===== src/rtl/fetch_pkg.sv =====
// Shared constants and state encoding for the instruction-fetch stage.
package fetch_pkg;

    localparam logic [31:0] RESET_PC_C = 32'h0040_0000;
    localparam logic [31:0] PC_STEP_C  = 32'd4;
    localparam logic [31:0] NOP_INSTR  = 32'h0000_0000;

    typedef enum logic [1:0] {
        ST_FETCH = 2'd0,
        ST_DRAIN = 2'd1,
        ST_HOLD  = 2'd2
    } fetch_state_e;

endpackage


===== src/rtl/fetch_skid_buffer.sv =====
// One-entry {pc, instr} holding register that catches an instruction
// returned while the IF/ID consumer is stalled.
module fetch_skid_buffer
    import fetch_pkg::*;
(
    input  logic        clock_i,
    input  logic        reset_ni,
    input  logic        load_i,
    input  logic        unload_i,
    input  logic        clear_i,
    input  logic [31:0] pc_i,
    input  logic [31:0] instr_i,
    output logic        full_o,
    output logic [31:0] pc_o,
    output logic [31:0] instr_o
);

    logic        full_q,  full_d;
    logic [31:0] pc_q,    pc_d;
    logic [31:0] instr_q, instr_d;

    // Clear beats load so a redirect always wins over a same-cycle capture.
    always_comb begin
        full_d  = full_q;
        pc_d    = pc_q;
        instr_d = instr_q;
        if (clear_i) begin
            full_d  = 1'b0;
            pc_d    = 32'h0;
            instr_d = NOP_INSTR;
        end else if (load_i) begin
            full_d  = 1'b1;
            pc_d    = pc_i;
            instr_d = instr_i;
        end else if (unload_i) begin
            full_d  = 1'b0;
        end
    end

    always_ff @(posedge clock_i) begin
        if (!reset_ni) begin
            full_q  <= 1'b0;
            pc_q    <= 32'h0;
            instr_q <= NOP_INSTR;
        end else begin
            full_q  <= full_d;
            pc_q    <= pc_d;
            instr_q <= instr_d;
        end
    end

    assign full_o  = full_q;
    assign pc_o    = pc_q;
    assign instr_o = instr_q;

endmodule


===== src/rtl/fetch_stage.sv =====
// Instruction-fetch stage: owns the fetch PC, runs the imem req/ack
// handshake and delivers {pc, pc+4, instr, valid} to the IF/ID boundary.
module fetch_stage
    import fetch_pkg::*;
#(
    parameter logic [31:0] RESET_PC = RESET_PC_C,
    parameter logic [31:0] PC_STEP  = PC_STEP_C
) (
    input  logic        clock,
    input  logic        reset,
    input  logic        stall,
    input  logic        redirect_valid,
    input  logic [31:0] redirect_pc,
    output logic        imem_req,
    output logic [31:0] imem_addr,
    input  logic        imem_ack,
    input  logic [31:0] imem_rdata,
    output logic        if_valid,
    output logic [31:0] if_pc,
    output logic [31:0] if_pc_plus4,
    output logic [31:0] if_instr
);

    fetch_state_e state_q, state_d;
    logic [31:0]  pc_q, pc_d;
    logic [31:0]  pend_q, pend_d;
    logic         vld_q, vld_d;
    logic [31:0]  opc_q, opc_d;
    logic [31:0]  opc4_q, opc4_d;
    logic [31:0]  oinstr_q, oinstr_d;

    logic         skid_load, skid_unload, skid_clear, skid_full;
    logic [31:0]  skid_pc, skid_instr;
    logic [31:0]  pc_plus;

    assign pc_plus = pc_q + PC_STEP;

    fetch_skid_buffer u_skid (
        .clock_i  (clock),
        .reset_ni (reset),
        .load_i   (skid_load),
        .unload_i (skid_unload),
        .clear_i  (skid_clear),
        .pc_i     (pc_q),
        .instr_i  (imem_rdata),
        .full_o   (skid_full),
        .pc_o     (skid_pc),
        .instr_o  (skid_instr)
    );

    always_ff @(posedge clock) begin
        if (!reset) begin
            state_q <= ST_FETCH;
        end else begin
            state_q <= state_d;
        end
    end

    always_comb begin
        state_d = state_q;
        case (state_q)
            ST_FETCH: begin
                if (redirect_valid) begin
                    if (!imem_ack) state_d = ST_DRAIN;
                end else if (imem_ack && stall && vld_q) begin
                    state_d = ST_HOLD;
                end
            end
            ST_DRAIN: if (imem_ack) state_d = ST_FETCH;
            ST_HOLD:  if (redirect_valid || !stall) state_d = ST_FETCH;
            default:  state_d = ST_FETCH;
        endcase
    end

    // An un-stalled consumer takes the payload, so valid falls unless reloaded.
    always_comb begin
        pc_d        = pc_q;
        pend_d      = pend_q;
        vld_d       = stall ? vld_q : 1'b0;
        opc_d       = opc_q;
        opc4_d      = opc4_q;
        oinstr_d    = oinstr_q;
        skid_load   = 1'b0;
        skid_unload = 1'b0;
        skid_clear  = 1'b0;
        imem_req    = (state_q != ST_HOLD);
        imem_addr   = pc_q;
        case (state_q)
            ST_FETCH: begin
                if (redirect_valid) begin
                    vld_d = 1'b0;
                    if (imem_ack) pc_d   = redirect_pc;
                    else          pend_d = redirect_pc;
                end else if (imem_ack) begin
                    pc_d = pc_plus;
                    if (!stall || !vld_q) begin
                        vld_d    = 1'b1;
                        opc_d    = pc_q;
                        opc4_d   = pc_plus;
                        oinstr_d = imem_rdata;
                    end else begin
                        skid_load = 1'b1;
                    end
                end
            end
            ST_DRAIN: begin
                vld_d = 1'b0;
                if (redirect_valid) begin
                    if (imem_ack) pc_d   = redirect_pc;
                    else          pend_d = redirect_pc;
                end else if (imem_ack) begin
                    pc_d = pend_q;
                end
            end
            ST_HOLD: begin
                if (redirect_valid) begin
                    vld_d      = 1'b0;
                    skid_clear = 1'b1;
                    pc_d       = redirect_pc;
                end else if (!stall) begin
                    vld_d       = skid_full;
                    opc_d       = skid_pc;
                    opc4_d      = skid_pc + PC_STEP;
                    oinstr_d    = skid_instr;
                    skid_unload = 1'b1;
                end
            end
            default: ;
        endcase
    end

    always_ff @(posedge clock) begin
        if (!reset) begin
            pc_q     <= RESET_PC;
            vld_q    <= 1'b0;
            opc_q    <= 32'h0;
            opc4_q   <= 32'h0;
            oinstr_q <= NOP_INSTR;
        end else begin
            pc_q     <= pc_d;
            vld_q    <= vld_d;
            opc_q    <= opc_d;
            opc4_q   <= opc4_d;
            oinstr_q <= oinstr_d;
        end
    end

    // The pending target is only read in DRAIN, which always writes it first.
    always_ff @(posedge clock) begin
        pend_q <= pend_d;
    end

    assign if_valid    = vld_q;
    assign if_pc       = opc_q;
    assign if_pc_plus4 = opc4_q;
    assign if_instr    = oinstr_q;

endmodule


===== config.mk =====
export PLATFORM = ihp-sg13g2
export DESIGN_NAME = fetch_stage
export DESIGN_NICKNAME = d
export VERILOG_FILES = /design/src/rtl/fetch_pkg.sv /design/src/rtl/fetch_skid_buffer.sv /design/src/rtl/fetch_stage.sv
export SDC_FILE = /design/constraint.sdc
export NUM_CORES = 1
export LEC_CHECK = 0
export BUFFER_PORTS_ARGS = -buffer_cell sg13g2_buf_4
export CORE_AREA = 18 18 241 244
export DETAILED_ROUTE_END_ITERATION = 12
export DIE_AREA = 0 0 259 262
export PLACE_DENSITY_LB_ADDON = 0.25
export SLEW_MARGIN = 20
export SYNTH_ARGS = -nofsm -noshare
export SYNTH_HDL_FRONTEND = slang
export SYNTH_HIERARCHICAL = 1
export SYNTH_SLANG_ARGS = --single-unit

===== constraint.sdc =====
create_clock -name clock -period 3.94 [get_ports clock]
set_input_delay 0.591 -clock clock [delete_from_list [all_inputs] [get_ports clock]]
set_output_delay 0.591 -clock clock [all_outputs]
set_load 0.1 [all_outputs]

==> flow_metrics.tcl, run 1 <==
set metrics [dict create \
    yosysMostFrequentCell "dfrbpq_1" \
    fp.dieW_um 259 \
    synth.distinct_cells 36 \
    diodes 0 \
    clock_latency_ns 0.30 \
    drv_slew 0 \
    rsz0062_at_grt "false" \
    grt_usage_pct 10.7 \
    register_area_sq_mm 0.0111 \
    end_kind "flop" \
    metal3_wirelength_um 26600 \
    chipHeight_um 262 \
    cts_resized 0 \
    drv_fanout 0 \
    cpMaxStageDelayCell "buf_1" \
    core_area_sq_mm 0.0497 \
    wl_metal2_um 27200 \
    drive_gt1_share_pct 15.3 \
    initial_core_util_pct 47.6 \
    antenna_found_initial 0 \
    critical_path_arrival_ns 2.37 \
    crit_chain "nor2b_1, buf_1, buf_1, buf_1, buf_1, buf_1, buf_1, buf_1, mux2_1, nor2_1, nor3_1" \
    crit_type "flop to flop" \
    power_per_cell_area_mw_per_mm2 206 \
    yosysSeqAreaShare_pct 46.9 \
    max_freq_mhz 454 \
    firstDrtPassIters 5 \
    grt_pass1_vias 11900 \
    wl_metal4_um 2530 \
    clk_pin_slew_ns 0.02 \
    fillerInstances 2653 \
    timing_worst_slew_pin_value_ns 0.577 \
    grt-ovfl-total 0 \
    pre_cts_ws_ns 1.77 \
    slowest_delay_ns 0.25 \
    maxSlewHeadroom_pct 77.0 \
    final.period_utilization_pct 55.9 \
    grt_first_pass_wirelength_um 85000 \
    synthTopCellsByCount "dfrbpq_1 (226), nand2_1 (174), nor2_1 (145)" \
    cts_setup_buffers 0 \
    multi_input_comb_area_sq_mm 0.0110 \
    areaGrowthSynthToFinish_pct 25.3 \
    setup_viol 0 \
    yosysTopAreaCell "dfrbpq_1" \
    final_nets 2016 \
    cts_hold_buf 0 \
    vias_per_cell 6.02 \
    dp_hpwl_um 45500 \
    hold_violations 0 \
    ys_warn_count 4 \
    netlist_instances 1477 \
    cts_root_buf "buf_8" \
    tns_ns 0 \
    yosys-top-cells-area "dfrbpq_1 (47%), mux2_1 (6.4%), nand2_1 (5.3%)" \
    critical_path.most_common_cell "buf_1" \
    die_area_sq_mm 0.0679 \
    gp_congestion 0.521 \
    static-leakage-power_nw 1430 \
    synth_seq_cells 226 \
    initialDrtViolationCount 680 \
    numCtsBuffers 38 \
    cp_top_family "buffers and inverters" \
    io_pins 199 \
    skew_ns 0.00790 \
    status "finished clean" \
    ys.flop_type "dfrbpq_1" \
    vias 11700 \
    hp-class "flop to flop" \
    fin_ws_ns 1.74 \
    clk_path_buf_depth 3 \
    htreeDepth 3 \
    grt_max_degree 9 \
    drc 0 \
    vdd_drop_max_mv 8.09 \
    port_buffers 198 \
    critPathRequiredTime_ns 4.11 \
    place_inst 1907 \
    tapCellCount 0 \
    row_count 59 \
    synth_top_area_share_pct 46.9 \
    wl_per_cell_um 28.9 \
    postPlaceCellArea_sq_mm 0.0279 \
    path_buf_inv 7 \
    drt-total-wl_um 56300 \
    path_depth 11 \
    clkSinkCount 226 \
    critical_path.max_fanout 8 \
    reg2regPathDepth 11 \
    maxCapViolations 0 \
    cts_tree "built" \
    critPathLaunchType "flop" \
    final_antenna_net_count 0 \
    synth_area_sq_mm 0.0236 \
    min_period_ns 2.20 \
    final_core_util_pct 59.6 \
    stdcell_area_sq_mm 0.0296 \
    syn_area_per_cell_sq_um 16.0 \
    instances_no_fill 1949 \
    hold_path_depth 2 \
]
final cells by class:
type                    instances  share of cell area [%]
flip-flops and latches        226                    37.4
multi-input cells            1065                    37.1
inverters                      37                   0.686
tie cells                     226                    5.54
repair buffers                353                    13.5
clock buffers                  42                    5.77
worst paths after layout:
path                                  end                    startpoint  slack, ns
max             if_instr[30]$_SDFFE_PN0P_       state_q[1]$_SDFFE_PN0P_       1.74
min          if_pc_plus4[13]$_SDFFE_PN0P_  if_pc_plus4[13]$_SDFFE_PN0P_       0.29
max reg2reg     if_instr[30]$_SDFFE_PN0P_       state_q[1]$_SDFFE_PN0P_       1.74
min reg2reg  if_pc_plus4[13]$_SDFFE_PN0P_  if_pc_plus4[13]$_SDFFE_PN0P_       0.29
flip-flops by register name (all words and copies together), names as in the netlist:
name	cells
if_instr	32
imem_addr	32
u_skid/instr_o	32
u_skid/pc_o	32
if_pc_plus4	30
pend_q	32
u_skid/full_o	1
if_pc	32
if_valid	1
state_q	2
through the flow:
stage / total power, W / hold WS, ns
2_1_floorplan: 0.00380 / 0.276
3_3_place_gp: 0.00402 / 0.280
3_5_place_dp: 0.00403 / 0.283
4_1_cts: 0.00611 / 0.294
5_1_grt: 0.00625 / 0.308
6_report: 0.00610 / 0.289
report_power, final:
part	internal [W]	switching, W
sequential	0.00325	0.0000579
clock	0.00138	0.000705
combinational	0.000223	0.000480
logic make-up (layout without fill, tap and decap cells):
kind of cell | count (synthesis) | in the layout | share of synthesized area, %
xor+xnor | 35 | 35 | 2.15
flops | 226 | 226 | 46.9
buf+inv | 184 | 432 | 6.59
other cells | 2 | 226 | 0.0614
simple gates | 645 | 645 | 23.6
compound gates | 302 | 302 | 14.3
mux | 83 | 83 | 6.37
metal layers:
layer | vias to the layer above | track usage [%] | share of wire [%]
Metal5 | - | 0 | 0.11
Metal2 | 5378 | 24.9 | 48
Metal4 | 9 | 0.463 | 4.5
Metal1 | 5997 | - | -
Metal3 | 347 | 18.2 | 47
tightest hold or removal path, cell delays in order, from the launching register on:
cell and delay [ns]:
dfrbpq_1 0.18, nand3_1 0.04, o21ai_1 0.04
layout by cell type, fill, tap and decap left out, types with 2 or more instances in the layout:
cell type  netlist  final
and2_1          27     27
or2_1            8      8
or4_1            4      4
a22oi_1         37     37
nand4_1         34     34
or3_1            4      4
and3_1          12     12
nor4_1          17     17
nand3_1         42     42
a221oi_1        39     39
a21o_1          25     25
buf_16           0     33
nor2_1         145    145
o21ai_1         57     57
nand2b_1        86     86
a21oi_1         94     94
xor2_1           8      8
buf_1           83    155
nor3_2           2      2
tiehi            2    226
a21oi_2         50     50
nor4_2           4      4
buf_4           10    198
nor2b_1          9      9
nand3b_1         4      4
nor3_1          61     61
inv_1           36     36
and4_1          10     10
nand2_1        174    174
mux2_1          83     83
xnor2_1         27     27
buf_8            8      9
dfrbpq_1       226    226
(Power assumes the default switching activity.)
==> run 2: changes to the inputs <==
==> constraint.sdc (replaced) <==
create_clock -name clock -period 2 [get_ports clock]
set_input_delay 0.3 -clock clock [delete_from_list [all_inputs] [get_ports clock]]
set_output_delay 0.3 -clock clock [all_outputs]
set_load 0.1 [all_outputs]
==> run 2 against run 1 <==
Global-route usage rose by 0.19 points. Critical path depth fell by 6. Clock-buffer cell count did not move. Register-to-register slack got worse by 1.5 ns. Sequential share of layout area fell by 0.38 points. Final area rose by 1.0%. Worst hold slack got worse by 0.12 ns. Critical path type is now flop to primary output. Worst setup slack got worse by 1.6 ns. Total power rose by 98%. Critical endpoint is now imem_req. Non-clock buffer count rose by 32.
==> flow_metrics.tcl, run 2 (synthesis gave the netlist of run 1 again) <==
set metrics [dict create \
    setup_viol 0 \
    maxSlewHeadroom_pct 79.9 \
    htreeDepth 3 \
    port_buffers 198 \
    reg2regPathDepth 6 \
    clk_pin_slew_ns 0.03 \
    grt_pass1_vias 12200 \
    dp_hpwl_um 45900 \
    critical_path.max_fanout 8 \
    rsz0062_at_grt "false" \
    min_to "pend_q[19]$_DFFE_PP_" \
    numCtsBuffers 38 \
    hold_path_depth 3 \
    row_count 59 \
    r2r_end "if_pc_plus4[18]$_SDFFE_PN0P_" \
    chipHeight_um 262 \
    hold_violations 0 \
    r2r_slack_ns 0.21 \
    grt_usage_pct 10.9 \
    grt_max_degree 9 \
    cts_hold_buf 0 \
    max_freq_mhz 548 \
    critPathLaunchType "flop" \
    stdcell_area_sq_mm 0.0299 \
    cts_setup_buffers 0 \
    hp-class "input pin to flop" \
    gp_congestion 0.527 \
    clock_latency_ns 0.30 \
    crit_type "flop to primary output" \
    final_antenna_net_count 0 \
    layout_common_cells "dfrbpq_1 (226), tiehi (226), buf_4 (199), nand2_1 (174), buf_1 (167)" \
    final_core_util_pct 60.2 \
    initial_core_util_pct 47.6 \
    io_pins 199 \
    p_sw_share_pct 20.6 \
    postPlaceCellArea_sq_mm 0.0282 \
    drt-total-wl_um 57400 \
    cts_root_buf "buf_8" \
    power_per_cell_area_mw_per_mm2 403 \
    clk_path_buf_depth 3 \
    p_comb_share_pct 11.6 \
    maxCapViolations 0 \
    static-leakage-power_nw 1410 \
    drc 0 \
    p_int_w 0.00957 \
    grt_first_pass_wirelength_um 86800 \
    status "finished clean" \
    seq_power_share_pct 54.0 \
    cts_resized 0 \
    fin_hold_ws_ns 0.169 \
    crit_path_start "state_q[1]$_SDFFE_PN0P_" \
    critical_path_arrival_ns 1.52 \
    wl_per_cell_um 29.0 \
    p_sw_w 0.00248 \
    p_clk_share_pct 34.3 \
    drv_fanout 0 \
    tns_ns 0 \
    final.period_utilization_pct 91.2 \
    diodes 0 \
    vdd_drop_max_mv 7.61 \
    cts_tree "built" \
    vias 11800 \
    core_area_sq_mm 0.0497 \
    firstDrtPassIters 5 \
    skew_ns 0.0150 \
    vias_per_cell 5.97 \
    min_from "redirect_pc[19]" \
    tapCellCount 0 \
    r2r-start "imem_addr[11]$_SDFFE_PN0P_" \
    timing_worst_slew_pin_value_ns 0.504 \
    fillerInstances 2654 \
    initialDrtViolationCount 717 \
    fp.dieW_um 259 \
    min_period_ns 1.82 \
    critPathRequiredTime_ns 1.70 \
    final_nets 2048 \
    grt-ovfl-total 0 \
    drive_gt1_share_pct 16.1 \
    drv_slew 0 \
    multi_input_comb_area_sq_mm 0.0110 \
    antenna_found_initial 0 \
    clkSinkCount 226 \
    register_area_sq_mm 0.0111 \
    end_kind "primary output" \
    areaGrowthSynthToFinish_pct 26.6 \
    die_area_sq_mm 0.0679 \
]
-- run 2: cell count changes in the layout (fill, tap and decap cells not counted) --
cell | before | now
buf_2 | 0 | 17
buf_1 | 155 | 167
buf_8 | 9 | 11
buf_4 | 198 | 199
-- run 2: worst max-delay path by stage --
stage	slack [ns]	endpoint
2_1_floorplan	0.28	if_pc_plus4[19]$_SDFFE_PN0P_
3_3_place_gp	0.26	if_instr[4]$_SDFFE_PN0P_
3_5_place_dp	0.21	u_skid/instr_o[26]$_SDFFE_PP0P_
4_1_cts	0.16	imem_req
5_1_grt	0.005	imem_req
6_report	0.18	imem_req
-- run 2: power by group through the flow --
stage / combinational, W / sequential, W / clock, W
after CTS: 0.00140 / 0.00651 / 0.00416
final: 0.00140 / 0.00651 / 0.00414
after floorplan: 0.000531 / 0.00696 / 0
after detailed placement: 0.00140 / 0.00656 / 0
after global routing: 0.00150 / 0.00653 / 0.00432
after global placement: 0.00138 / 0.00655 / 0
-- run 2: area by class of cell --
cell class              instances  share of cell area [%]
clock buffers                  42                    5.71
inverters                      37                   0.679
multi-input cells            1065                    36.7
flip-flops and latches        226                    37.0
tie cells                     226                    5.48
repair buffers                385                    14.4
-- run 2: critical path: stages, from the launching register on --
cell and delay [ns]:
dfrbpq_1 0.26, nor2b_1 0.30, inv_2 0.20, buf_2 0.17, buf_2 0.13, buf_4 0.16
-- run 2: per-layer routing --
metal   GRT usage (%)  wire [um]  up-vias
Metal1              -          -     6065
Metal2           25.2      27600     5365
Metal3           18.5      26900      381
Metal4          0.663       2830       14
Metal5              0         47        -
-- run 2: metrics by stage --
step / instances / power [W] / setup slack [ns]
finish: 1981 / 0.0121 / 0.176
global route: 1981 / 0.0123 / 0.00532
CTS: 1981 / 0.0121 / 0.160
detailed placement: 1939 / 0.00795 / 0.209
global placement: 1939 / 0.00794 / 0.257
floorplan: 1701 / 0.00749 / 0.282
==> run 3: changes to the inputs <==
--- a/config.mk
+++ b/config.mk
@@ -10,6 +10,7 @@
 export DETAILED_ROUTE_END_ITERATION = 12
 export DIE_AREA = 0 0 259 262
 export PLACE_DENSITY_LB_ADDON = 0.25
+export RECOVER_POWER = 25
 export SLEW_MARGIN = 20
 export SYNTH_ARGS = -nofsm -noshare
 export SYNTH_HDL_FRONTEND = slang
==> run 3 against run 2 <==
Sequential share of layout area up 0.79 points. Worst hold slack about the same. Sequential power about the same. Clock skew up 0.0024 ns. Flip-flop and latch count unchanged. Routed wire length about the same. Die area unchanged. Final area down 2.1%. Clock power about the same. Core utilization down 1.3 points. Combinational power down 4%. Clock-buffer cell count unchanged.
==> flow_metrics.tcl, run 3 (synthesis gave the netlist of run 1 again) <==
set metrics [dict create \
    drc 0 \
    fp.dieW_um 259 \
    grt_usage_pct 10.9 \
    postPlaceCellArea_sq_mm 0.0282 \
    initialDrtViolationCount 761 \
    critical_path.max_fanout 8 \
    maxCapViolations 0 \
    clk_pin_slew_ns 0.03 \
    metal3_wirelength_um 26900 \
    skew_ns 0.0174 \
    port_buffers 198 \
    areaGrowthSynthToFinish_pct 23.9 \
    top_layer_used "Metal5" \
    wl_metal2_um 27800 \
    vias_per_cell 5.98 \
    io_pins 199 \
    stdcell_area_sq_mm 0.0293 \
    tapCellCount 0 \
    end_kind "primary output" \
    cts_setup_buffers 0 \
    grt_max_degree 9 \
    layout_commonest_cell "buf_1" \
    antenna_found_initial 0 \
    layout_common_cells "buf_1 (253), dfrbpq_1 (226), tiehi (226), nand2_1 (174), nor2_1 (146)" \
    chipHeight_um 262 \
    pre_cts_ws_ns 0.209 \
    cts_resized 0 \
    rsz0062_at_grt "false" \
    power_per_cell_area_mw_per_mm2 410 \
    critPathRequiredTime_ns 1.70 \
    clock_latency_ns 0.30 \
    clkSinkCount 226 \
    max_freq_mhz 547 \
    clk_path_buf_depth 3 \
    firstDrtPassIters 6 \
    timing_worst_slew_pin_value_ns 0.489 \
    cts_tree "built" \
    htreeDepth 3 \
    maxSlewHeadroom_pct 80.5 \
    numCtsBuffers 38 \
    wl_metal4_um 2580 \
    tns_ns 0 \
    drive_gt1_share_pct 11.7 \
    static-leakage-power_nw 1420 \
    fin_ws_ns 0.173 \
    initial_core_util_pct 47.6 \
    vdd_drop_max_mv 6.87 \
    drt-total-wl_um 57400 \
    critPathLaunchType "flop" \
    final_antenna_net_count 0 \
    dp_hpwl_um 45900 \
    fillerInstances 2726 \
    cts_root_buf "buf_8" \
    die_area_sq_mm 0.0679 \
    hold_violations 0 \
    grt-ovfl-total 0 \
    drv_slew 0 \
    row_count 59 \
    drv_fanout 0 \
    hp-class "input pin to flop" \
    min_period_ns 1.83 \
    crit_type "flop to primary output" \
    gp_congestion 0.527 \
    wl_per_cell_um 29.0 \
    vias 11900 \
    final_core_util_pct 58.9 \
    final.period_utilization_pct 91.3 \
    status "finished clean" \
    setup_viol 0 \
    grt_pass1_vias 12200 \
    core_area_sq_mm 0.0497 \
    final_nets 2048 \
    critical_path_arrival_ns 1.53 \
    diodes 0 \
    cts_hold_buf 0 \
    grt_first_pass_wirelength_um 86800 \
]
[run 3: path summary, 6_finish.rpt]
| path | slack (ns) | startpoint | end | cells past startpoint |
|---|---|---|---|---|
| setup / recovery | 0.17 | state_q[1]$_SDFFE_PN0P_ | imem_req | 5 |
| hold / removal | 0.17 | redirect_pc[19] | pend_q[19]$_DFFE_PP_ | 3 |
| setup reg to reg | 0.19 | imem_addr[11]$_SDFFE_PN0P_ | if_pc_plus4[18]$_SDFFE_PN0P_ | 6 |
| hold reg to reg | 0.28 | if_pc_plus4[10]$_SDFFE_PN0P_ | if_pc_plus4[10]$_SDFFE_PN0P_ | 2 |
[run 3: metal layers]
| metal | vias to the layer above | track usage [%] |
|---|---|---|
| Metal5 | - | 0 |
| Metal4 | 16 | 0.663 |
| Metal3 | 361 | 18.5 |
| Metal2 | 5413 | 25.2 |
| Metal1 | 6065 | - |
[run 3: layout make-up]
cell class,count,area [sq um],share of cell area (%)
flip-flops and latches,226,11100,37.8
multi-input cells,1065,11000,37.5
tie cells,226,1640,5.60
clock buffers,42,1710,5.84
inverters,37,203,0.694
repair buffers,385,3680,12.6
[run 3: per-stage QoR]
step	power, W	hold slack [ns]	cells
2_1_floorplan	0.00749	0.276	1701
3_3_place_gp	0.00794	0.281	1939
3_5_place_dp	0.00795	0.284	1939
4_1_cts	0.0121	0.146	1981
5_1_grt	0.0123	0.145	1981
6_report	0.0120	0.169	1981
[run 3: critical path: stages, from the launching register on]
cell      delay, ns
dfrbpq_1       0.26
nor2b_1        0.30
inv_2          0.19
buf_2          0.17
buf_2          0.14
buf_4          0.16
[run 3: where the power goes]
group	switching [W]	internal (W)
clock	0.00142	0.00272
combinational	0.000955	0.000395
sequential	0.000106	0.00640
total	0.00248	0.00952
